**src/rtl/rv32_isa.sv**
```systemverilog
// Shared RV32 ISA encodings plus the M-extension sequencer's state and step count.
package rv32_isa;

  localparam int RegAddrWidth = 5;

  localparam logic [6:0] OpF7MUL = 7'b0000001;

  localparam logic [2:0] OpF3MUL    = 3'b000;
  localparam logic [2:0] OpF3MULH   = 3'b001;
  localparam logic [2:0] OpF3MULHSU = 3'b010;
  localparam logic [2:0] OpF3MULHU  = 3'b011;
  localparam logic [2:0] OpF3DIV    = 3'b100;
  localparam logic [2:0] OpF3DIVU   = 3'b101;
  localparam logic [2:0] OpF3REM    = 3'b110;
  localparam logic [2:0] OpF3REMU   = 3'b111;

  localparam int MulDivSteps = 32;

  typedef enum logic [1:0] {MD_IDLE, MD_CALC, MD_DONE} muldiv_state_e;

  function automatic logic is_div(input logic [2:0] funct3);
    return funct3[2];
  endfunction

endpackage

```
**src/rtl/rv32_muldiv_core.sv**
```systemverilog
// One shift-add multiply or restoring-divide step per enabled cycle, on operand magnitudes.
// res_o is the sign-corrected result of the step being taken this cycle.
module rv32_muldiv_core
  import rv32_isa::*;
#(
  parameter int XLEN = 32
) (
  input  logic            clk,
  input  logic            rst,
  input  logic            load_i,
  input  logic            step_i,
  input  logic [2:0]      funct3_i,
  input  logic            neg_a_i,
  input  logic            neg_b_i,
  input  logic [XLEN-1:0] a_mag_i,
  input  logic [XLEN-1:0] b_mag_i,
  output logic [XLEN-1:0] res_o
);

  // acc_q: {product high, multiplier/product low} for MUL*, low half holds dividend->quotient for DIV*
  logic [2*XLEN-1:0] acc_q, acc_d, acc_step, prod_neg;
  logic [XLEN-1:0]   rem_q, rem_d, rem_step;
  logic [XLEN-1:0]   op_q, op_d;
  logic [XLEN:0]     sum, shifted, trial;
  logic              div_mode;

  assign div_mode = is_div(funct3_i);

  always_comb begin
    sum      = {1'b0, acc_q[2*XLEN-1:XLEN]} + {1'b0, op_q};
    shifted  = {rem_q, acc_q[XLEN-1]};
    trial    = shifted - {1'b0, op_q};
    acc_step = acc_q;
    rem_step = rem_q;
    if (div_mode) begin
      if (!trial[XLEN]) begin
        rem_step = trial[XLEN-1:0];
        acc_step = {acc_q[2*XLEN-1:XLEN], acc_q[XLEN-2:0], 1'b1};
      end else begin
        rem_step = shifted[XLEN-1:0];
        acc_step = {acc_q[2*XLEN-1:XLEN], acc_q[XLEN-2:0], 1'b0};
      end
    end else if (acc_q[0]) begin
      acc_step = {sum, acc_q[XLEN-1:1]};
    end else begin
      acc_step = {1'b0, acc_q[2*XLEN-1:1]};
    end
  end

  always_comb begin
    acc_d = acc_q;
    rem_d = rem_q;
    op_d  = op_q;
    if (load_i) begin
      acc_d = {{XLEN{1'b0}}, (div_mode ? a_mag_i : b_mag_i)};
      op_d  = div_mode ? b_mag_i : a_mag_i;
      rem_d = '0;
    end else if (step_i) begin
      acc_d = acc_step;
      rem_d = rem_step;
    end
  end

  always_ff @(posedge clk or posedge rst) begin
    if (rst) begin
      acc_q <= '0;
      rem_q <= '0;
      op_q  <= '0;
    end else begin
      acc_q <= acc_d;
      rem_q <= rem_d;
      op_q  <= op_d;
    end
  end

  // Sign fix-up: negate the full 64-bit product so MULH* high words borrow correctly.
  assign prod_neg = -acc_step;

  always_comb begin
    res_o = acc_step[XLEN-1:0];
    case (funct3_i)
      OpF3MUL:                         res_o = acc_step[XLEN-1:0];
      OpF3MULH, OpF3MULHSU, OpF3MULHU:
        res_o = (neg_a_i ^ neg_b_i) ? prod_neg[2*XLEN-1:XLEN] : acc_step[2*XLEN-1:XLEN];
      OpF3DIV, OpF3DIVU:
        res_o = (neg_a_i ^ neg_b_i) ? -acc_step[XLEN-1:0] : acc_step[XLEN-1:0];
      OpF3REM, OpF3REMU:               res_o = neg_a_i ? -rem_step : rem_step;
      default:                         res_o = acc_step[XLEN-1:0];
    endcase
  end

endmodule

```
**src/rtl/rv32_muldiv_seq.sv**
```systemverilog
// RV32 M-extension sequencer: accepts one op, runs 32 datapath steps (or short-cuts
// divide-by-zero / signed overflow), then holds the result until the consumer takes it.
module rv32_muldiv_seq
  import rv32_isa::*;
#(
  parameter int XLEN  = 32,
  parameter int TAG_W = RegAddrWidth
) (
  input  logic            clk,
  input  logic            rst,
  input  logic            flush,
  input  logic            in_valid,
  output logic            in_ready,
  input  logic [2:0]      in_funct3,
  input  logic [XLEN-1:0] in_rs1,
  input  logic [XLEN-1:0] in_rs2,
  input  logic [TAG_W-1:0] in_tag,
  output logic            out_valid,
  input  logic            out_ready,
  output logic [XLEN-1:0] out_result,
  output logic [TAG_W-1:0] out_tag,
  output logic            busy,
  output muldiv_state_e   dbg_state
);

  localparam int CntW = $clog2(MulDivSteps);

  // Handshake: a transfer happens on a rising edge where valid && ready are both high;
  // in_ready is high only in IDLE, out_valid only in DONE, and flush cancels either side.

  muldiv_state_e    state_q, state_d;
  logic [CntW-1:0]  cnt_q, cnt_d;
  logic [2:0]       f3_q, f3_d;
  logic [TAG_W-1:0] tag_q, tag_d;
  logic             na_q, na_d, nb_q, nb_d;
  logic [XLEN-1:0]  res_q, res_d;

  logic            sa, sb, div_by_zero, overflow, core_load, core_step;
  logic [XLEN-1:0] a_mag, b_mag, special_res, core_res;
  logic [2:0]      core_f3;

  always_comb begin
    sa = 1'b0;
    sb = 1'b0;
    case (in_funct3)
      OpF3MULH, OpF3DIV, OpF3REM: begin
        sa = in_rs1[XLEN-1];
        sb = in_rs2[XLEN-1];
      end
      OpF3MULHSU: sa = in_rs1[XLEN-1];
      default: ;
    endcase
  end

  assign a_mag       = sa ? -in_rs1 : in_rs1;
  assign b_mag       = sb ? -in_rs2 : in_rs2;
  assign div_by_zero = is_div(in_funct3) && (in_rs2 == '0);
  assign overflow    = ((in_funct3 == OpF3DIV) || (in_funct3 == OpF3REM)) &&
                       (in_rs1 == {1'b1, {(XLEN-1){1'b0}}}) && (in_rs2 == '1);
  // funct3[1] separates REM* from DIV* within the divide group.
  assign special_res = div_by_zero ? (in_funct3[1] ? in_rs1 : '1)
                                   : (in_funct3[1] ? '0 : {1'b1, {(XLEN-1){1'b0}}});

  always_comb begin
    state_d   = state_q;
    cnt_d     = cnt_q;
    f3_d      = f3_q;
    tag_d     = tag_q;
    na_d      = na_q;
    nb_d      = nb_q;
    res_d     = res_q;
    core_load = 1'b0;
    core_step = 1'b0;
    if (flush) begin
      state_d = MD_IDLE;
    end else begin
      case (state_q)
        MD_IDLE: if (in_valid) begin
          f3_d  = in_funct3;
          tag_d = in_tag;
          na_d  = sa;
          nb_d  = sb;
          if (div_by_zero || overflow) begin
            res_d   = special_res;
            state_d = MD_DONE;
          end else begin
            core_load = 1'b1;
            cnt_d     = CntW'(MulDivSteps - 1);
            state_d   = MD_CALC;
          end
        end
        MD_CALC: begin
          core_step = 1'b1;
          if (cnt_q == '0) begin
            res_d   = core_res;
            state_d = MD_DONE;
          end else begin
            cnt_d = cnt_q - CntW'(1);
          end
        end
        MD_DONE: if (out_ready) state_d = MD_IDLE;
        default: state_d = MD_IDLE;
      endcase
    end
  end

  always_ff @(posedge clk or posedge rst) begin
    if (rst) begin
      state_q <= MD_IDLE;
      cnt_q   <= '0;
      f3_q    <= '0;
      tag_q   <= '0;
      na_q    <= 1'b0;
      nb_q    <= 1'b0;
      res_q   <= '0;
    end else begin
      state_q <= state_d;
      cnt_q   <= cnt_d;
      f3_q    <= f3_d;
      tag_q   <= tag_d;
      na_q    <= na_d;
      nb_q    <= nb_d;
      res_q   <= res_d;
    end
  end

  assign core_f3 = (state_q == MD_IDLE) ? in_funct3 : f3_q;

  rv32_muldiv_core #(.XLEN(XLEN)) u_core (
    .clk      (clk),
    .rst      (rst),
    .load_i   (core_load),
    .step_i   (core_step),
    .funct3_i (core_f3),
    .neg_a_i  (na_q),
    .neg_b_i  (nb_q),
    .a_mag_i  (a_mag),
    .b_mag_i  (b_mag),
    .res_o    (core_res)
  );

  assign in_ready   = (state_q == MD_IDLE);
  assign out_valid  = (state_q == MD_DONE);
  assign busy       = (state_q != MD_IDLE);
  assign out_result = res_q;
  assign out_tag    = tag_q;
  assign dbg_state  = state_q;

endmodule
```
**config.mk**
```make
export PLATFORM = ihp-sg13g2
export DESIGN_NAME = rv32_muldiv_seq
export DESIGN_NICKNAME = d
export VERILOG_FILES = /design/src/rtl/rv32_isa.sv /design/src/rtl/rv32_muldiv_core.sv /design/src/rtl/rv32_muldiv_seq.sv
export SDC_FILE = /design/constraint.sdc
export NUM_CORES = 1
export LEC_CHECK = 0
export BUFFER_PORTS_ARGS = -buffer_cell sg13g2_buf_4
export CAP_MARGIN = 20
export CORE_MARGIN = 22
export CORE_UTILIZATION = 37
export CTS_BUF_LIST = sg13g2_buf_16
export CTS_CLUSTER_DIAMETER = 30
export DETAILED_ROUTE_END_ITERATION = 8
export GPL_ROUTABILITY_DRIVEN = 0
export GPL_TIMING_DRIVEN = 0
export MAX_ROUTING_LAYER = Metal4
export PLACE_DENSITY = 0.6
export SYNTH_ARGS = -nofsm -noshare
export SYNTH_HDL_FRONTEND = slang
export SYNTH_SLANG_ARGS = --single-unit
```
**constraint.sdc**
```tcl
create_clock -name clk -period 11.5 [get_ports clk]
set_input_delay 2.875 -clock clk [delete_from_list [all_inputs] [get_ports clk]]
set_output_delay 2.875 -clock clk [all_outputs]
set_load 0.01 [all_outputs]
```
**ihp-sg13g2_excerpts/config.mk**
```make
# Excerpt of ihp-sg13g2/config.mk
# The design's config.mk overrides what is set with ?=.
export DONT_USE_CELLS += \
sg13g2_lgcp_1 \
sg13g2_sighold \
sg13g2_slgcp_1 \
sg13g2_dfrbp_2
export IO_PLACER_V ?= Metal2
export IO_PLACER_H ?= Metal3
export MIN_ROUTING_LAYER    ?= Metal2
export MAX_ROUTING_LAYER    ?= Metal5
```
**ihp-sg13g2_excerpts/tech.lef**
```lef
# Excerpt of ihp-sg13g2/lef/sg13g2_tech.lef
LAYER Metal2
  TYPE ROUTING ;
  DIRECTION VERTICAL ;
  PITCH 0.48 ;
  WIDTH 0.20 ;
END Metal2
LAYER Metal3
  TYPE ROUTING ;
  DIRECTION HORIZONTAL ;
  PITCH 0.42 ;
  WIDTH 0.20 ;
END Metal3
LAYER Metal4
  TYPE ROUTING ;
  DIRECTION VERTICAL ;
  PITCH 0.48 ;
  WIDTH 0.20 ;
END Metal4
LAYER Metal5
  TYPE ROUTING ;
  DIRECTION HORIZONTAL ;
  PITCH 0.42 ;
  WIDTH 0.20 ;
END Metal5
# Excerpt of ihp-sg13g2/lef/sg13g2_stdcell.lef
SITE CoreSite
  CLASS CORE ;
  SIZE 0.48 BY 3.78 ;
END CoreSite
```
**ihp-sg13g2_excerpts/setRC.tcl**
```tcl
# Excerpt of ihp-sg13g2/setRC.tcl
# Resistance in kohm and capacitance in pF, per um of wire. Final timing uses extracted values instead.
set_layer_rc -layer Metal2 -resistance 2.53519E-03 -capacitance 1.69121E-04
set_layer_rc -layer Metal3 -resistance 1.54329E-03 -capacitance 1.82832E-04
set_layer_rc -layer Metal4 -resistance 6.31424E-04 -capacitance 1.66454E-04
set_layer_rc -layer Metal5 -resistance 6.84051E-04 -capacitance 8.57431E-05
set_wire_rc -signal -resistance 2.07259E-03 -capacitance 1.73072E-04
set_wire_rc -clock -resistance 2.48603E-03 -capacitance 1.44812E-04
```
**ihp-sg13g2_excerpts/cells.lib**
```liberty
/* Excerpt of the cell library that the flow read, with its values unchanged. It holds, for a
   selection of cell families, the type with the most instances after synthesis (run 1). It also
   covers part of the worst setup path after synthesis (run 1). Delay tables are given for some arcs
   of that path, cut to the rows and columns near its slews and loads. Of an arc's conditions, only
   those that set its delay on the path are kept. Further tables are examples, with their first few
   index points only. Other cells, attributes and tables are omitted. */
/* ihp-sg13g2/lib/sg13g2_stdcell_typ_1p20V_25C.lib */
library (sg13g2_stdcell_typ_1p20V_25C) {
  delay_model : table_lookup;
  capacitive_load_unit (1,pf);
  leakage_power_unit : "1pW";
  time_unit : "1ns";
  voltage_unit : "1V";
  nom_temperature : 25;
  nom_voltage : 1.2;
  operating_conditions (sg13g2_stdcell_typ_1p20V_25C) {
    process : 1;
    temperature : 25;
    voltage : 1.2;
  }
  power_lut_template (POWER_7x7ds1) {
    variable_1 : input_transition_time;
    variable_2 : total_output_net_capacitance;
  }
  lu_table_template (TIMING_DELAY_7x7ds1) {
    variable_1 : input_net_transition;
    variable_2 : total_output_net_capacitance;
  }
  cell (sg13g2_a22oi_1) {
    area : 10.8486;
    pin (Y) {
      direction : "output";
      function : "!((A1*A2)+(B1*B2))";
      timing () {
        related_pin : "A2";
        timing_sense : negative_unate;
        timing_type : combinational;
        when : "(A1 * B1)";
        cell_fall (TIMING_DELAY_7x7ds1) {
          index_1 ("0.0186, 0.0966");
          index_2 ("0.001, 0.0234");
          values ( \
            "0.0483823, 0.143352", \
            "0.0785711, 0.180684" \
          );
        }
      }
    }
    pin (A1) {
      direction : "input";
      capacitance : 0.00310361;
    }
    pin (A2) {
      direction : "input";
      capacitance : 0.00309569;
    }
    pin (B1) {
      direction : "input";
      capacitance : 0.00303787;
    }
    pin (B2) {
      direction : "input";
      capacitance : 0.00301539;
    }
  }
  cell (sg13g2_buf_1) {
    area : 7.2576;
    cell_leakage_power : 110.317;
    pin (X) {
      direction : "output";
      function : "A";
    }
    pin (A) {
      direction : "input";
      capacitance : 0.00226339;
    }
  }
  cell (sg13g2_mux2_1) {
    area : 18.144;
    pin (X) {
      direction : "output";
      function : "(!S*A0)+(S*A1)";
      timing () {
        related_pin : "A0";
        timing_sense : positive_unate;
        timing_type : combinational;
        cell_rise (TIMING_DELAY_7x7ds1) {
          index_1 ("0.0186, 0.0966");
          index_2 ("0.001, 0.0234");
          values ( \
            "0.0777625, 0.147273", \
            "0.112718, 0.182556" \
          );
        }
      }
    }
    pin (A0) {
      direction : "input";
      capacitance : 0.00278055;
    }
    pin (A1) {
      direction : "input";
      capacitance : 0.00288461;
    }
    pin (S) {
      direction : "input";
      capacitance : 0.00505031;
    }
  }
  cell (sg13g2_nand2_1) {
    area : 7.2576;
    cell_leakage_power : 81.2456;
    pin (Y) {
      direction : "output";
      function : "!(A*B)";
    }
    pin (A) {
      direction : "input";
      capacitance : 0.00288593;
    }
    pin (B) {
      direction : "input";
      capacitance : 0.00297812;
    }
  }
  cell (sg13g2_nand3_1) {
    area : 9.072;
    pin (Y) {
      direction : "output";
      function : "!(A*B*C)";
      timing () {
        related_pin : "B";
        timing_sense : negative_unate;
        timing_type : combinational;
        cell_fall (TIMING_DELAY_7x7ds1) {
          index_1 ("0.0186, 0.0966, 0.174");
          index_2 ("0.001, 0.0234");
          values ( \
            "0.0533148, 0.188643", \
            "0.0793009, 0.223065", \
            "0.0964369, 0.254611" \
          );
        }
      }
    }
    pin (A) {
      direction : "input";
      capacitance : 0.00287977;
    }
    pin (B) {
      direction : "input";
      capacitance : 0.00300949;
    }
    pin (C) {
      direction : "input";
      capacitance : 0.00297917;
    }
  }
  cell (sg13g2_o21ai_1) {
    area : 9.072;
    cell_leakage_power : 126.64;
    pin (Y) {
      direction : "output";
      function : "!((A1+A2)*B1)";
      internal_power () {
        related_pin : "B1";
        rise_power (POWER_7x7ds1) {
          index_1 ("0.0186, 0.0966");
          index_2 ("0.001, 0.0234");
          values ( \
            "0.00172614, 0.00224959", \
            "0.00156982, 0.00200902" \
          );
        }
      }
    }
    pin (A1) {
      direction : "input";
      capacitance : 0.00337155;
    }
    pin (A2) {
      direction : "input";
      capacitance : 0.0033406;
    }
    pin (B1) {
      direction : "input";
      capacitance : 0.00320963;
    }
  }
  cell (sg13g2_xor2_1) {
    area : 14.5152;
    pin (X) {
      direction : "output";
      function : "(A^B)";
      timing () {
        related_pin : "A";
        timing_sense : positive_unate;
        timing_type : combinational;
        when : "!B";
        cell_fall (TIMING_DELAY_7x7ds1) {
          index_1 ("0.0186, 0.0966");
          index_2 ("0.001, 0.0234, 0.039");
          values ( \
            "0.0876569, 0.14919, 0.184604", \
            "0.116582, 0.179129, 0.214719" \
          );
        }
      }
    }
    pin (A) {
      direction : "input";
      capacitance : 0.00574527;
    }
    pin (B) {
      direction : "input";
      capacitance : 0.00513561;
    }
  }
}
```
# After elaboration in Yosys (flattened, before gate mapping)

Index checks and enable logic that the tools add are counted.

Input port bits: 77
Flip-flop bits (word level): 177

$add $sub $neg: 8
Mux-type cells: 43
Reductions and logical operators: 21
Equal/unequal tests: 23
Bitwise logic cells: 2

Operator list:

| operator                                                         | number |
|---|---|
| 32-bit two-way mux                                               | 17 |
| 64-bit two-way mux                                               | 4 |
| 32-bit negation                                                  | 4 |
| 32-bit case mux with 4 select lines                              | 1 |
| 32-bit == test (second input constant)                           | 2 |
| 64-bit negation                                                  | 1 |
| 32-bit case mux with 2 select lines                              | 1 |
| 32-bit by 32-bit adder with 33-bit output                        | 1 |
| 33-bit by 32-bit subtractor with 33-bit output                   | 1 |
| 32-bit zero test                                                 | 1 |
| 3-bit == test (second input constant)                            | 6 |
| 5-bit two-way mux                                                | 3 |
| 2-bit two-way mux                                                | 5 |
| 5-bit case mux with 2 select lines                               | 1 |
| 5-bit AND reduction                                              | 2 |
| 3-bit by 2-bit == test with 1-bit output (second input constant) | 3 |
| 1-bit two-way mux                                                | 9 |
| 2-bit != test (second input constant)                            | 4 |
| 3-bit by 1-bit == test with 1-bit output (second input constant) | 2 |
| 3-bit != test (second input constant)                            | 2 |
| 2-bit case mux with 3 select lines                               | 1 |
| 3-bit AND reduction                                              | 2 |
| 2-bit nonzero test                                               | 3 |
| 3-bit OR reduction                                               | 2 |
| other kinds (15)                                                 | 19 |

# Depth between registers and ports, before layout

Gate-level depths: netlist (run 1).

Depth after elaboration: 10
Depth in mapped cells: 25
Gate-level depth less buffers: 17

# By module

A second synthesis (run 1) with hierarchy kept.

Cells, all modules: 2926
Area total of the unflattened synthesis: 35855.9 µm²

By module, submodules not included:

| module           | instances | sequential area each (µm²) | cells an instance | area each (µm²) |
|---|---|---|---|---|
| rv32_muldiv_core | 1         | 6270.6                     | 2438              | 28460.5 |
| rv32_muldiv_seq  | 1         | 2400.5                     | 488               | 7395.4 |

# Worst setup path after synthesis (run 1)

OpenSTA, ideal clock, no wires.

Path type: input to register
Start point: input port in_funct3[2]
End point: register res_q[29], in the netlist out_result[29]
Data arrival time: 5.440 ns
Slack: 5.931 ns
Setup time: 0.129 ns
Stages on the path: 22
Cells stage by stage: inv_1 > mux2_1 > buf_8 > mux2_1 > buf_4 > or4_1 > or4_1 > nor3_2 > nand3_1 > buf_4 > nor4_2 > nand4_1 > buf_4 > nand3b_1 > buf_4 > nor4_2 > and4_1 > buf_8 > a21oi_2 > xor2_1 > a22oi_1 > a22oi_1

Longest elaborated chain between the ends: 7
Elaborated cells on any way between the ends: 35

Ends and longest elaborated chain:

| what                                                                                  | line                                          | text |
|---|---|---|
| start: declaration                                                                    | rv32_muldiv_seq.sv:14                         | `input logic [2:0] in_funct3,` |
| 3-bit two-way mux / 3-bit == test (equally long branches)                             | rv32_muldiv_seq.sv:127, rv32_muldiv_seq.sv:58 |  |
| 64-bit two-way mux, or another cell as far along                                      | rv32_muldiv_core.sv:35                        | `if (div_mode) begin` |
| 64-bit negation, or another cell as far along                                         | rv32_muldiv_core.sv:77                        | `assign prod_neg = -acc_step;` |
| 32-bit two-way mux, or another cell as far along                                      | rv32_muldiv_core.sv:84                        | `res_o = (neg_a_i ^ neg_b_i) ? prod_neg[2*XLEN-1:XLEN] : acc_step[2*XLEN-1:XLEN];` |
| 32-bit case mux with 4 select lines / 1-bit logical OR (equally long branches)        | rv32_muldiv_core.sv:81, rv32_muldiv_seq.sv:83 |  |
| 32-bit two-way mux / 2-bit by 1-bit != test with 1-bit output (equally long branches) | --                                            |  |
| 32-bit case mux with 2 select lines / 5-bit AND reduction (equally long branches)     | --                                            |  |
| end signal: assignment                                                                | rv32_muldiv_seq.sv:123                        | `res_q <= res_d;` |
| end: declaration                                                                      | rv32_muldiv_seq.sv:36                         | `logic [XLEN-1:0] res_q, res_d;` |

Parallel ways exist; a longest one is shown, timed or not. The select of a mux whose other input is x is not followed.
A chain may end at the register's enable or synchronous reset.

# Final worst setup path (run 1)

Start point: input port in_funct3[2]
End point: register u_core.op_q[27]

Longest elaborated chain between the ends: 9
Elaborated cells on any way between the ends: 21

Ends and longest elaborated chain:

| what                   | line                                         | text |
|---|---|---|
| 3-bit == test          | rv32_muldiv_seq.sv:45, rv32_muldiv_seq.sv:58 |  |
| 1-bit logical OR       | rv32_muldiv_seq.sv:58                        | `assign overflow = ((in_funct3 == OpF3DIV) \|\| (in_funct3 == OpF3REM)) &&` |
| 1-bit logical AND      | rv32_muldiv_seq.sv:58                        |  |
| 1-bit logical AND      | rv32_muldiv_seq.sv:59                        | `(in_rs1 == {1'b1, {(XLEN-1){1'b0}}}) && (in_rs2 == '1);` |
| 1-bit logical OR       | rv32_muldiv_seq.sv:83                        | `if (div_by_zero \|\| overflow) begin` |
| 1-bit two-way mux      | rv32_muldiv_seq.sv:83                        |  |
| 1-bit two-way mux      | rv32_muldiv_seq.sv:78                        | `MD_IDLE: if (in_valid) begin` |
| 1-bit two-way mux      | rv32_muldiv_seq.sv:77                        | `case (state_q)` |
| 1-bit two-way mux      | rv32_muldiv_seq.sv:74                        | `if (flush) begin` |
| end signal: assignment | rv32_muldiv_core.sv:72                       | `op_q <= op_d;` |
| end: declaration       | rv32_muldiv_core.sv:23                       | `logic [XLEN-1:0] op_q, op_d;` |

Parallel ways exist; a longest one is shown, timed or not.

# The excerpt's cells in the synthesized netlist (run 1)

Instances and area:

| cell type                     | number | area of all instances (µm²) |
|---|---|---|
| o21ai_1                       | 418    | 3792.1 |
| nand2_1                       | 386    | 2801.4 |
| buf_1                         | 292    | 2119.2 |
| nand3_1                       | 123    | 1115.9 |
| xor2_1                        | 70     | 1016.1 |
| a22oi_1                       | 64     | 694.3 |
| mux2_1                        | 48     | 870.9 |
| types not in the excerpt (29) | 1629   | 23565.4 |
| total                         | 3030   | 35975.3 |

# Slew, load and delay along the worst setup path after synthesis (run 1)

OpenSTA, ideal clock, no wires.

Path type: input to register
Arrival at the input port: 2.8750 ns

Arc by arc:

| cell type | pins     | edge in and out | slew at the input (ns) | output load (pF) | arc delay (ns) |
|---|---|---|---|---|---|
| inv_1     | A -> Y   | fall -> rise    | 0.0000                 | 0.0093           | 0.0377 |
| mux2_1    | A0 -> X  | rise -> rise    | 0.0419                 | 0.0087           | 0.1122 |
| buf_8     | A -> X   | rise -> rise    | 0.0530                 | 0.0412           | 0.0884 |
| mux2_1    | S -> X   | rise -> fall    | 0.0352                 | 0.0036           | 0.1532 |
| buf_4     | A -> X   | fall -> fall    | 0.0377                 | 0.0172           | 0.0829 |
| or4_1     | B -> X   | fall -> fall    | 0.0288                 | 0.0023           | 0.1898 |
| or4_1     | D -> X   | fall -> fall    | 0.0399                 | 0.0086           | 0.1771 |
| nor3_2    | B -> Y   | fall -> rise    | 0.0599                 | 0.0063           | 0.1015 |
| nand3_1   | B -> Y   | rise -> fall    | 0.0880                 | 0.0036           | 0.0926 |
| buf_4     | A -> X   | fall -> fall    | 0.0672                 | 0.0141           | 0.0949 |
| nor4_2    | B -> Y   | fall -> rise    | 0.0275                 | 0.0147           | 0.1917 |
| nand4_1   | B -> Y   | rise -> fall    | 0.1886                 | 0.0036           | 0.1406 |
| buf_4     | A -> X   | fall -> fall    | 0.0972                 | 0.0102           | 0.1065 |
| nand3b_1  | A_N -> Y | fall -> fall    | 0.0257                 | 0.0036           | 0.0947 |
| buf_4     | A -> X   | fall -> fall    | 0.0670                 | 0.0148           | 0.0953 |
| nor4_2    | B -> Y   | fall -> rise    | 0.0280                 | 0.0148           | 0.1926 |
| and4_1    | B -> X   | rise -> rise    | 0.1879                 | 0.0087           | 0.2132 |
| buf_8     | A -> X   | rise -> rise    | 0.0630                 | 0.0211           | 0.0853 |
| a21oi_2   | A1 -> Y  | rise -> fall    | 0.0261                 | 0.0057           | 0.0488 |
| xor2_1    | A -> X   | fall -> fall    | 0.0495                 | 0.0030           | 0.1048 |
| a22oi_1   | A2 -> Y  | fall -> rise    | 0.0652                 | 0.0032           | 0.0921 |
| a22oi_1   | A2 -> Y  | rise -> fall    | 0.0676                 | 0.0014           | 0.0692 |

Data arrival time: 5.4401 ns
Data required time: 11.3710 ns
Slack: 5.9308 ns

==> summary.txt, run 1 <==
Status
  – Outcome: complete, but fails checks
  – Failing checks: max-fanout violations

Power and ir drop
  – Comb pwr share: 0.488
  – Switching Fraction: 0.389
  – Psw: about 1500 uW
  – Clk network pwr share: 0.225
  – Power Dens Cells: approximately 96 mW/mm^2
  – Worst VDD drop: approximately 0.0029 V
  – Tot Pwr: 3950 uW
  – Pint: roughly 2400 uW
  – LEAKAGE: about 3.7 uW
  – Sequential share of power: 0.287

CTS
  – Clock-pin slew on the worst setup and hold paths: 20 ps
  – Clk sink count: ~180
  – H-tree lvl count: 5
  – Max Buffers Root-to-Sink: 3
  – Worst-skew pair later-pin latency: 310 ps
  – CTS tree: done
  – CTS resizes: 0
  – Root buffer cell: buf_16
  – Setup Buffers After CTS: 0
  – TritonCTS Buffers: 49
  – Hold Buf Count CTS: 0

Global route
  – Antenna violations before repair: 0
  – GRT Total Usage: 0.172
  – GR Util Metal2: 0.284
  – GR peak layer: Metal2
  – Remaining Overflow, GRT: 0
  – Grt Metal4 use: 0.0136
  – Largest net degree at the start of global routing: 17
  – Number of global-route vias before repair: ~23000
  – First-pass GRT wire length: roughly 180 mm
  – Metal3 Use GR: 0.210

STA
  – RSZ-0062 raised after global routing: false
  – Setup-failing EPs final: 0
  – Max-fanout violation count: 1
  – Setup TNS: 0 ps
  – Slew HR: 0.693
  – Final count of hold timing violations: 0
  – Crit path time final: between 10000 and 15000 ps
  – Crit share post-route: 0.923
  – Worst Max-Slew Pin Slew: ~770 ps
  – Max-slew violations: 0
  – F_max: 0.0942 GHz
  – Clock skew: between 6 and 7 ps

Yosys
  – Dominant synthesized flop cell: dfrbpq_1
  – Seq cells post-synth: ~180
  – Area leader, netlist: dfrbpq_1
  – Largest cells by area after synthesis: dfrbpq_1 (24%), o21ai_1 (11%), nand2_1 (7.8%)
  – Post-synthesis cell type count: 36
  – Synthesized area: 0.0360 sq mm
  – Top cell type's share of synthesized area: 0.241
  – Sequential-to-total area share from yosys stat: 0.241
  – Syn_nets: ~3100
  – YS warnings: 1
  – Post-Syn Instances: approximately 3000
  – Mean Syn Cell Area: 11.9 sq um

Critical path
  – Max FO, Critical Path: 8
  – Setup CP Type: in2reg
  – Worst EP required: about 12000 ps
  – Critical-path top delay cell: buf_1
  – Most used cell, CP: buf_1
  – Worst r2r path cells: 37
  – Crit-path max cell delay: ~360 ps
  – Crit end category: flip-flop
  – WP data arrival: 10780 ps
  – Type of origin of the critical path: input port

Detailed routing
  – Vias: between 20000 and 25000
  – Residual DRC count: 0
  – DR WL/cell: 36.4 um
  – Via/cell ratio: 6.97
  – Routed WL: between 100 and 150 mm
  – Post-DRT Antenna Nets: 0
  – Detailed Routing Iterations Pass 1: 5
  – DRT iter0 DRCs: around 2000

Min path
  – Hold Path Stages: 2
  – Hold crit path type: reg2reg

Floorplan
  – Die Y: 356 um
  – Core Area: 0.0966 sq mm
  – Starting Density: 0.373
  – DIE AREA: 0.127 sq mm
  – Tap Cells: 0
  – Rows: around 80
  – I/O pin cnt: about 120
  – Die Width: around 360 um

Run
  – Max-cap viol count: 0

Cells and area
  – Area growth from synthesis to final layout: 14.4%
  – Nets: approximately 3500
  – # diodes: 0
  – Final core utilization: 0.426
  – Share of layout cells above drive strength 1: 0.0896
  – Commonest cells after routing, fill and taps aside: buf_1 (516), o21ai_1 (418), nand2_1 (386), nor2_1 (208), a21oi_1 (178)
  – Commonest non-fill, non-tap cell in the layout: buf_1

Placed design
  – PortBufs: 85
  – Dpl hpwl: around 100 mm
==> registers in the layout, indices dropped and copies added (netlist names) <==
register and count:
u_core.rem_q 32, cnt_q 5, dbg_state 2, u_core.op_q 32, u_core.acc_q 64, nb_q 1
out_tag 5, out_result 32, f3_q 3, na_q 1
==> synthesized netlist by cell type (all sizes together), types with 64 or more instances <==
| cell type | instances |
|---|---|
| a21oi | 181 |
| a221oi | 86 |
| a22oi | 64 |
| buf | 437 |
| dfrbpq | 177 |
| inv | 130 |
| nand2 | 389 |
| nand3 | 123 |
| nor2 | 209 |
| nor3 | 102 |
| o21ai | 418 |
| xnor2 | 131 |
| xor2 | 70 |
==> routing by layer <==
metal | wire (um) | part of all wire
Metal4 | 11800 | 0.096
Metal3 | 58400 | 0.47
Metal2 | 53500 | 0.43
Metal5 | 0 | 0
==> power groups by stage <==
| stage | Sequential [uW] | Clock [uW] | Combinational, uW |
|---|---|---|---|
| after floorplan | 1140 | 0 | 1230 |
| after global placement | 1150 | 0 | 1780 |
| after detailed placement | 1140 | 0 | 1870 |
| after CTS | 1130 | 885 | 1880 |
| after global routing | 1140 | 913 | 2080 |
| final | 1130 | 889 | 1930 |
==> through the flow <==
step | hold slack (ps) | setup slack, ps | instances | cell area [sq um]
2_1_floorplan | 269 | 5410 | 3030 | 36000
3_3_place_gp | 279 | 3680 | 3115 | 37200
3_5_place_dp | 278 | 706 | 3339 | 38800
4_1_cts | 289 | 1070 | 3403 | 41100
5_1_grt | 304 | 563 | 3403 | 41100
6_report | 286 | 881 | 3403 | 41100
==> worst paths after layout <==
path	start	endpoint	slack, ps
min in group asynchronous	rst	u_core.op_q[27]$_DFFE_PP0P_	3280
worst min-delay path	out_result[28]$_DFFE_PP0P_	out_result[28]$_DFFE_PP0P_	290
max in group asynchronous	rst	u_core.rem_q[5]$_DFFE_PP0P_	7510
worst max register to register	dbg_state[0]$_DFFE_PP0P_	u_core.op_q[27]$_DFFE_PP0P_	3050
worst max-delay path	in_funct3[2]	u_core.op_q[27]$_DFFE_PP0P_	880
worst min register to register	out_result[28]$_DFFE_PP0P_	out_result[28]$_DFFE_PP0P_	290
==> kinds of logic after synthesis <==
family                    count (synthesis)  synth area share
AOI/OAI and AO/OA                       809             0.227
muxes                                    48            0.0242
and+or+nand+nor                        1228             0.304
DFF                                     177             0.241
xor gates and xnor gates                201            0.0811
buffers and inverters                   567             0.123
==> area by class of cell <==
class | instances | area, sq um
Multi-Input combinational cell | 2286 | 22900
Fill cell | 6201 | 55400
Buffer | 437 | 3730
Sequential cell | 177 | 8670
Clock buffer | 49 | 2220
Timing Repair Buffer | 309 | 2860
Inverter | 130 | 713
Clock inverter | 15 | 81.6
==> worst max-delay path, delay by kind of cell <==
kind | cells | cell delay (ps)
AO/OA/AOI/OAI | 2 | 370
buffers and inverters | 33 | 7330
multiplexers | 1 | 170
Power figures use the tool's default switching activity.
==> run 2: changes to the inputs <==
- SYNTH_HIERARCHICAL: unset -> 1
==> run 2 against run 1 <==
Effect of this change:
- the flow still finishes with violations (max-fanout violations)
- critical path depth decreased by 2
- worst setup slack improved by 680 ps
- synthesized cell count decreased by 3.4%
- cell count decreased by 2.4%
- core utilization increased by 0.34 points
- clock power about the same
- sequential share of layout area decreased by 0.13 points
==> summary.txt, run 2 <==
Critical path
  – Crit-path max cell delay: 380 ps (was 360 ps)
  – WP data arrival: 10130 ps (was 10780 ps)
  – CP startpoint: in_funct3[2] (unchanged)
  – Type of origin of the critical path: input port (unchanged)
  – Worst EP required: 11690 ps (was 11660 ps)
  – R2r startpoint: dbg_state[0]$_DFFE_PP0P_ (unchanged)
  – Setup CP Type: in2reg (unchanged)
  – Most used cell, CP: buf_1 (unchanged)
  – Max FO, Critical Path: 8 (unchanged)
  – Critical-path top delay cell: buf_1 (unchanged)
  – Crit end category: flip-flop (unchanged)

Yosys
  – Seq cells post-synth: 177 (unchanged)
  – Post-synthesis mux area share: 0.0572 (was 0.0242)
  – Largest cells by area after synthesis: dfrbpq_1 (24%), a21oi_1 (8.1%), nor2_1 (7.1%) (was dfrbpq_1 (24%), o21ai_1 (11%), nand2_1 (7.8%))
  – XOR/XNOR Fraction of Synth Area: 0.0834 (was 0.0811)
  – Mean Syn Cell Area: 12.3 sq um (was 11.9 sq um)
  – Compound-gate portion of the synthesized area: 0.201 (was 0.227)
  – Syn_nets: 3003 (was 3107)
  – Dominant synthesized flop cell: dfrbpq_1 (unchanged)
  – YS warnings: 4 (was 1)
  – Most instantiated cells after synthesis: nor2_1 (353), a21oi_1 (321), buf_1 (265) (was o21ai_1 (418), nand2_1 (386), buf_1 (292))
  – Top cell type's share of synthesized area: 0.242 (was 0.241)
  – Simple logic cell fraction of the synthesized area: 0.309 (was 0.304)
  – Post-Syn Instances: 2926 (was 3030)
  – Synthesized area: 0.0359 sq mm (was 0.0360 sq mm)
  – Largest family of logic cells by synthesized area: simple AND/OR/NAND/NOR gates (unchanged)
  – Area leader, netlist: dfrbpq_1 (unchanged)
  – Post-synthesis cell type count: 45 (was 36)
  – Sequential-to-total area share from yosys stat: 0.242 (was 0.241)
  – Count leader, synth: nor2_1 (was o21ai_1)

CTS
  – Worst-skew pair later-pin latency: 320 ps (was 310 ps)
  – Clock-pin slew on the worst setup and hold paths: 20 ps (about the same)
  – TritonCTS Buffers: 49 (unchanged)
  – Clk sink count: 177 (unchanged)
  – CTS resizes: 0 (unchanged)
  – Setup Buffers After CTS: 0 (unchanged)
  – Root buffer cell: buf_16 (unchanged)
  – H-tree lvl count: 5 (unchanged)
  – Hold Buf Count CTS: 0 (unchanged)
  – Max Buffers Root-to-Sink: 3 (unchanged)
  – CTS tree: done (unchanged)

Cells and area
  – Commonest non-fill, non-tap cell in the layout: buf_1 (unchanged)
  – Design Area, Final: 0.0414 sq mm (was 0.0411 sq mm)
  – Commonest cells after routing, fill and taps aside: buf_1 (484), nor2_1 (353), a21oi_1 (321), o21ai_1 (207), nand2_1 (190) (was buf_1 (516), o21ai_1 (418), nand2_1 (386), nor2_1 (208), a21oi_1 (178))
  – Nets: 3387 (was 3467)
  – Share of layout cells above drive strength 1: 0.0927 (was 0.0896)
  – Fill cells: 6170 (was 6201)
  – # diodes: 0 (unchanged)
  – Seq. cell area: 0.00867 sq mm (unchanged)
  – Area growth from synthesis to final layout: 15.5% (was 14.4%)
  – Largest register FFs: 64 (unchanged)
  – Biggest register: u_core/acc_q (was u_core.acc_q)
  – Area of the multi-input gates: 0.0233 sq mm (was 0.0229 sq mm)

STA
  – Max-fanout violation count: 1 (unchanged)
  – Final count of hold timing violations: 0 (unchanged)
  – Max-slew violations: 0 (unchanged)
  – RSZ-0062 raised after global routing: false (unchanged)
  – Setup TNS: 0 ps (unchanged)
  – Setup-failing EPs final: 0 (unchanged)
  – Crit share post-route: 0.864 (was 0.923)
  – Crit path time final: 9940 ps (was 10620 ps)
  – Slew HR: 0.809 (was 0.693)
  – Worst Max-Slew Pin Slew: 480 ps (was 770 ps)
  – F_max: 0.101 GHz (was 0.0942 GHz)
  – Clock skew: 13.7 ps (was 6.69 ps)
  – Worst setup margin: 1560 ps (was 881 ps)

Detailed routing
  – DRT iter0 DRCs: 1843 (was 1971)
  – Routed WL: 124 mm (about the same)
  – DR WL/cell: 37.2 um (was 36.4 um)
  – Detailed Routing Iterations Pass 1: 5 (unchanged)
  – Metal4 routed WL: 12.4 mm (was 11.8 mm)
  – Vias: 23218 (was 23710)
  – Routed length on Metal2: 52.8 mm (was 53.5 mm)
  – Metal3 wire len: 58.4 mm (about the same)
  – Via/cell ratio: 6.99 (was 6.97)
  – Residual DRC count: 0 (unchanged)
  – Post-DRT Antenna Nets: 0 (unchanged)

Floorplan
  – Die Y: 355 um (was 356 um)
  – Core Area: 0.0964 sq mm (was 0.0966 sq mm)
  – Tap Cells: 0 (unchanged)
  – Die Width: 355 um (was 356 um)
  – I/O pin cnt: 119 (unchanged)
  – DIE AREA: 0.126 sq mm (was 0.127 sq mm)
  – Starting Density: 0.372 (was 0.373)
  – Rows: 82 (unchanged)

Placed design
  – Pre-CTS WS: 1430 ps (was 706 ps)
  – Placed cell area: 0.0391 sq mm (was 0.0388 sq mm)
  – Dpl hpwl: 103 mm (about the same)
  – PortBufs: 114 (was 85)

Power and ir drop
  – Sequential share of power: 0.291 (was 0.287)
  – Clk network pwr share: 0.261 (was 0.225)
  – LEAKAGE: 3.64 uW (was 3.66 uW)
  – Power Dens Cells: 82.4 mW/mm^2 (was 96.0 mW/mm^2)
  – Switching Fraction: 0.366 (was 0.389)
  – Comb pwr share: 0.448 (was 0.488)
  – Psw: 1250 uW (was 1540 uW)
  – Worst VDD drop: 0.00182 V (was 0.00288 V)
  – Pint: 2160 uW (was 2410 uW)

Status
  – Failing checks: max-fanout violations (unchanged)
  – Outcome: complete, but fails checks (unchanged)

Min path
  – Hold crit path type: reg2reg (unchanged)
  – Worst hold start: cnt_q[3]$_DFFE_PP0P_ (was out_result[28]$_DFFE_PP0P_)

Global route
  – Number of global-route vias before repair: 22185 (was 22854)
  – Antenna violations before repair: 0 (unchanged)
  – Remaining Overflow, GRT: 0 (unchanged)
  – Largest net degree at the start of global routing: 17 (unchanged)
  – First-pass GRT wire length: 175 mm (was 176 mm)
  – GRT Total Usage: 0.173 (was 0.172)

Run
  – Max-cap viol count: 0 (unchanged)
-- run 2: cell type report --
class                      count  area share
multi-input combinational   2278       0.563
sequential                   177       0.209
buffer                       370      0.0800
timing repair buffer         333      0.0783
clock buffer                  49      0.0537
inverter                     101      0.0134
clock inverter                15     0.00197
-- run 2: power groups by stage --
stage	sequential [uW]	clock, uW	combinational [uW]
6_report	991	891	1530
2_1_floorplan	996	0	1000
3_5_place_dp	996	0	1480
3_3_place_gp	1000	0	1410
4_1_cts	991	889	1490
5_1_grt	996	919	1650
-- run 2: worst paths after layout --
check	cells after the start	slack, ps	to
min in group asynchronous	3	2930	out_result[28]$_DFFE_PP0P_
setup reg to reg	35	3480	out_result[13]$_DFFE_PP0P_
max in group asynchronous	6	7490	u_core/rem_q[22]$_DFFE_PP0P_
setup / recovery	34	1560	out_result[13]$_DFFE_PP0P_
hold reg to reg	2	310	cnt_q[3]$_DFFE_PP0P_
hold / removal	2	310	cnt_q[3]$_DFFE_PP0P_
-- run 2: through the flow --
| stage | utilization | hold WS [ps] | cells | power (uW) |
|---|---|---|---|---|
| 2_1_floorplan | - | 277 | 2926 | 2000 |
| 3_3_place_gp | 0.389 | 297 | 3040 | 2410 |
| 3_5_place_dp | 0.406 | 301 | 3259 | 2480 |
| 4_1_cts | 0.429 | 308 | 3323 | 3370 |
| 5_1_grt | 0.429 | 329 | 3323 | 3560 |
| 6_report | 0.429 | 309 | 3323 | 3410 |
-- run 2: critical path, delay by kind of cell --
kind | cells | cell delay, ps
AOI/OAI and AO/OA | 4 | 480
muxes | 2 | 240
buffers and inverters | 28 | 6460
-- run 2: cell families after synthesis --
logic type	after synthesis
AND/OR/NAND/NOR	1242
AO/OA/AOI/OAI	717
buffers and inverters	471
XOR/XNOR	206
flip-flops	177
multiplexers	113
-- run 2: layer usage --
layer | part of all wire | track usage
Metal2 | 0.43 | 0.284
Metal3 | 0.47 | 0.212
Metal4 | 0.10 | 0.0129
Metal5 | 0 | -
==> run 3: changes to the inputs <==
- ABC_AREA: unset -> 1
- PLACE_DENSITY: 0.6 -> 0.61
==> run 3 against run 2 <==
Effect of this change:
- global-route usage down 0.82 points
- critical path type unchanged
- the run still ends with max-fanout violations unresolved
- cell count down 6.9%
- first-iteration DRC count shrank 4.5%
- clock power is 1% lower
- via count down 12%
- fmax increased by 17%
- combinational power increased by 92%
- largest power group unchanged
- clock skew down 5.2 ps
- hold slack worse by 19 ps
- critical path depth fell by 1
==> summary.txt, run 3 <==
STA
  – Slew HR: 0.752 (was 0.809)
  – RSZ-0062 raised after global routing: false (unchanged)
  – Max-fanout violation count: 1 (unchanged)
  – Crit share post-route: 0.736 (was 0.864)
  – Setup-failing EPs final: 0 (unchanged)
  – Final count of hold timing violations: 0 (unchanged)
  – Crit path time final: 8460 ps (was 9940 ps)
  – Hold slack: 290 ps (was 309 ps)
  – Clock skew: 8.42 ps (was 13.7 ps)
  – F_max: 0.118 GHz (was 0.101 GHz)
  – Setup TNS: 0 ps (unchanged)
  – Worst setup margin: 3040 ps (was 1560 ps)
  – Worst Max-Slew Pin Slew: 623 ps (was 480 ps)
  – Max-slew violations: 0 (unchanged)

Power and ir drop
  – Pint: 2880 uW (was 2160 uW)
  – Switching Fraction: 0.443 (was 0.366)
  – Sequential share of power: 0.262 (was 0.291)
  – Clk network pwr share: 0.170 (was 0.261)
  – Comb pwr share: 0.568 (was 0.448)
  – Worst VDD drop: 0.00326 V (was 0.00182 V)
  – LEAKAGE: 3.22 uW (was 3.64 uW)
  – Tot Pwr: 5170 uW (was 3410 uW)
  – Psw: 2290 uW (was 1250 uW)
  – Power Dens Cells: 140 mW/mm^2 (was 82.4 mW/mm^2)

Detailed routing
  – DRT iter0 DRCs: 1760 (was 1843)
  – Residual DRC count: 0 (unchanged)
  – Routed WL: 104 mm (was 124 mm)
  – Detailed Routing Iterations Pass 1: 5 (unchanged)
  – Vias: 20476 (was 23218)
  – Metal4 routed WL: 12.2 mm (was 12.4 mm)
  – Routed length on Metal2: 46.4 mm (was 52.8 mm)
  – Post-DRT Antenna Nets: 0 (unchanged)
  – Highest routed layer: Metal4 (unchanged)
  – Metal3 wire len: 45.3 mm (was 58.4 mm)
  – Via/cell ratio: 6.62 (was 6.99)
  – DR WL/cell: 33.6 um (was 37.2 um)

Cells and area
  – Largest register FFs: 64 (unchanged)
  – Fill cells: 5421 (was 6170)
  – Finished Layout Cells: 3093 (was 3323)
  – Biggest register: u_core/acc_q (unchanged)
  – Share of layout cells above drive strength 1: 0.123 (was 0.0927)
  – Area growth from synthesis to final layout: 16.3% (was 15.5%)
  – Nets: 3157 (was 3387)
  – Commonest non-fill, non-tap cell in the layout: nand2_1 (was buf_1)
  – Commonest cells after routing, fill and taps aside: nand2_1 (546), inv_1 (316), buf_1 (311), a21oi_1 (239), nand3_1 (233) (was buf_1 (484), nor2_1 (353), a21oi_1 (321), o21ai_1 (207), nand2_1 (190))
  – # diodes: 0 (unchanged)

Yosys
  – Post-Syn Instances: 2750 (was 2926)
  – Syn_nets: 2827 (was 3003)
  – Count leader, synth: nand2_1 (was nor2_1)
  – Sequential-to-total area share from yosys stat: 0.273 (was 0.242)
  – YS warnings: 4 (unchanged)
  – Largest cells by area after synthesis: dfrbpq_1 (27%), nand2_1 (12%), a21oi_1 (6.8%) (was dfrbpq_1 (24%), a21oi_1 (8.1%), nor2_1 (7.1%))
  – Post-synthesis cell type count: 36 (was 45)
  – Mean Syn Cell Area: 11.6 sq um (was 12.3 sq um)
  – Seq cells post-synth: 177 (unchanged)
  – Top cell type's share of synthesized area: 0.273 (was 0.242)
  – Area leader, netlist: dfrbpq_1 (unchanged)
  – Dominant synthesized flop cell: dfrbpq_1 (unchanged)
  – Most instantiated cells after synthesis: nand2_1 (546), inv_1 (301), a21oi_1 (239) (was nor2_1 (353), a21oi_1 (321), buf_1 (265))
  – Synthesized area: 0.0318 sq mm (was 0.0359 sq mm)

Critical path
  – WP data arrival: 8640 ps (was 10130 ps)
  – Worst EP required: 11680 ps (was 11690 ps)
  – Critical-path top delay cell: buf_1 (unchanged)
  – Most used cell, CP: buf_1 (unchanged)
  – Type of origin of the critical path: input port (unchanged)
  – Max FO, Critical Path: 8 (unchanged)
  – Crit-path max cell delay: 320 ps (was 380 ps)
  – Crit end category: flip-flop (unchanged)
  – Setup CP Type: in2reg (unchanged)

Global route
  – Antenna violations before repair: 0 (unchanged)
  – Number of global-route vias before repair: 19523 (was 22185)
  – First-pass GRT wire length: 150 mm (was 175 mm)
  – GRT Total Usage: 0.165 (was 0.173)
  – Largest net degree at the start of global routing: 17 (unchanged)
  – Remaining Overflow, GRT: 0 (unchanged)

CTS
  – Max Buffers Root-to-Sink: 3 (unchanged)
  – Setup Buffers After CTS: 0 (unchanged)
  – Hold Buf Count CTS: 0 (unchanged)
  – H-tree lvl count: 5 (unchanged)
  – TritonCTS Buffers: 49 (unchanged)
  – Worst-skew pair later-pin latency: 310 ps (was 320 ps)
  – CTS resizes: 0 (unchanged)
  – CTS tree: done (unchanged)
  – Root buffer cell: buf_16 (unchanged)
  – Clock-pin slew on the worst setup and hold paths: 20 ps (about the same)
  – Clk sink count: 177 (unchanged)

Floorplan
  – DIE AREA: 0.114 sq mm (was 0.126 sq mm)
  – I/O pin cnt: 119 (unchanged)
  – Core Area: 0.0852 sq mm (was 0.0964 sq mm)
  – Die Y: 337 um (was 355 um)
  – Starting Density: 0.373 (was 0.372)
  – Tap Cells: 0 (unchanged)
  – Die Width: 337 um (was 355 um)
  – Rows: 77 (was 82)

Status
  – Failing checks: max-fanout violations (unchanged)
  – Outcome: complete, but fails checks (unchanged)

Placed design
  – PortBufs: 117 (was 114)
  – Dpl hpwl: 88.7 mm (was 103 mm)
  – Placed cell count: 3029 (was 3259)
  – Pre-CTS WS: 2790 ps (was 1430 ps)

Min path
  – Hold crit path type: reg2reg (unchanged)

Run
  – Max-cap viol count: 0 (unchanged)
==> run 3: cell types whose count changed after synthesis, moves of 56 or more <==
cell / change
a21o_1: -57
a21oi_1: -82
and2_1: -69
buf_1: -116
buf_2: -56
inv_1: +202
mux2_1: -106
nand2_1: +356
nand2_2: +99
nand2b_1: +58
nand3_1: +145
nor2_1: -179
nor2b_1: -97
nor3_1: -82
==> run 3: routing by layer <==
metal   vias to the layer above  track usage
Metal1                     9745            -
Metal5                        -            -
Metal2                     9546        0.285
Metal4                        0       0.0200
Metal3                     1185        0.185
==> run 3: final cells by class <==
| cell class | instances | area [sq um] | share of cell area |
|---|---|---|---|
| Multi-Input combinational cell | 2051 | 19000 | 0.514 |
| Sequential cell | 177 | 8670 | 0.235 |
| Timing Repair Buffer | 279 | 2870 | 0.0778 |
| Buffer | 207 | 2350 | 0.0636 |
| Clock buffer | 49 | 2220 | 0.0602 |
| Inverter | 315 | 1770 | 0.0480 |
| Clock inverter | 15 | 81.6 | 0.00221 |
==> run 3: cells by family (layout without fill, tap and decap cells) <==
family / Yosys count / in the layout / synth area share
buffers and inverters: 522 / 865 / 0.130
flip-flops: 177 / 177 / 0.273
multiplexers: 7 / 7 / 0.00400
AO/OA/AOI/OAI: 585 / 585 / 0.179
AND/OR/NAND/NOR: 1308 / 1308 / 0.346
XOR/XNOR: 151 / 151 / 0.0690
==> run 3: critical path: cells and delay by family <==
family	cells	cell delay, ps
simple gates	7	760
compound gates	1	130
buf+inv	25	4850
==> run 3: per-stage QoR <==
| stage | cell area [sq um] | utilization |
|---|---|---|
| global route | 37000 | 0.434 |
| floorplan | 31800 | - |
| global placement | 33500 | 0.393 |
| detailed placement | 34600 | 0.407 |
| CTS | 37000 | 0.434 |
| finish | 37000 | 0.434 |
==> run 3: worst paths after layout <==
path	startpoint	end	slack, ps	depth (start not counted)
setup / recovery	in_funct3[2]	out_result[30]$_DFFE_PP0P_	3040	33
hold / removal	out_result[8]$_DFFE_PP0P_	out_result[8]$_DFFE_PP0P_	290	2
setup reg to reg	dbg_state[0]$_DFFE_PP0P_	out_result[30]$_DFFE_PP0P_	5280	34
hold reg to reg	out_result[8]$_DFFE_PP0P_	out_result[8]$_DFFE_PP0P_	290	2
max in group asynchronous	rst	u_core/op_q[3]$_DFFE_PP0P_	7470	7
min in group asynchronous	rst	out_tag[3]$_DFFE_PP0P_	3140	3
==> run 3: power by group through the flow <==
| stage | clock [uW] | combinational, uW | sequential, uW |
|---|---|---|---|
| 2_1_floorplan | 0 | 1910 | 1320 |
| 3_3_place_gp | 0 | 2700 | 1360 |
| 3_5_place_dp | 0 | 2870 | 1360 |
| 4_1_cts | 885 | 2890 | 1350 |
| 5_1_grt | 911 | 3210 | 1370 |
| 6_report | 881 | 2940 | 1350 |
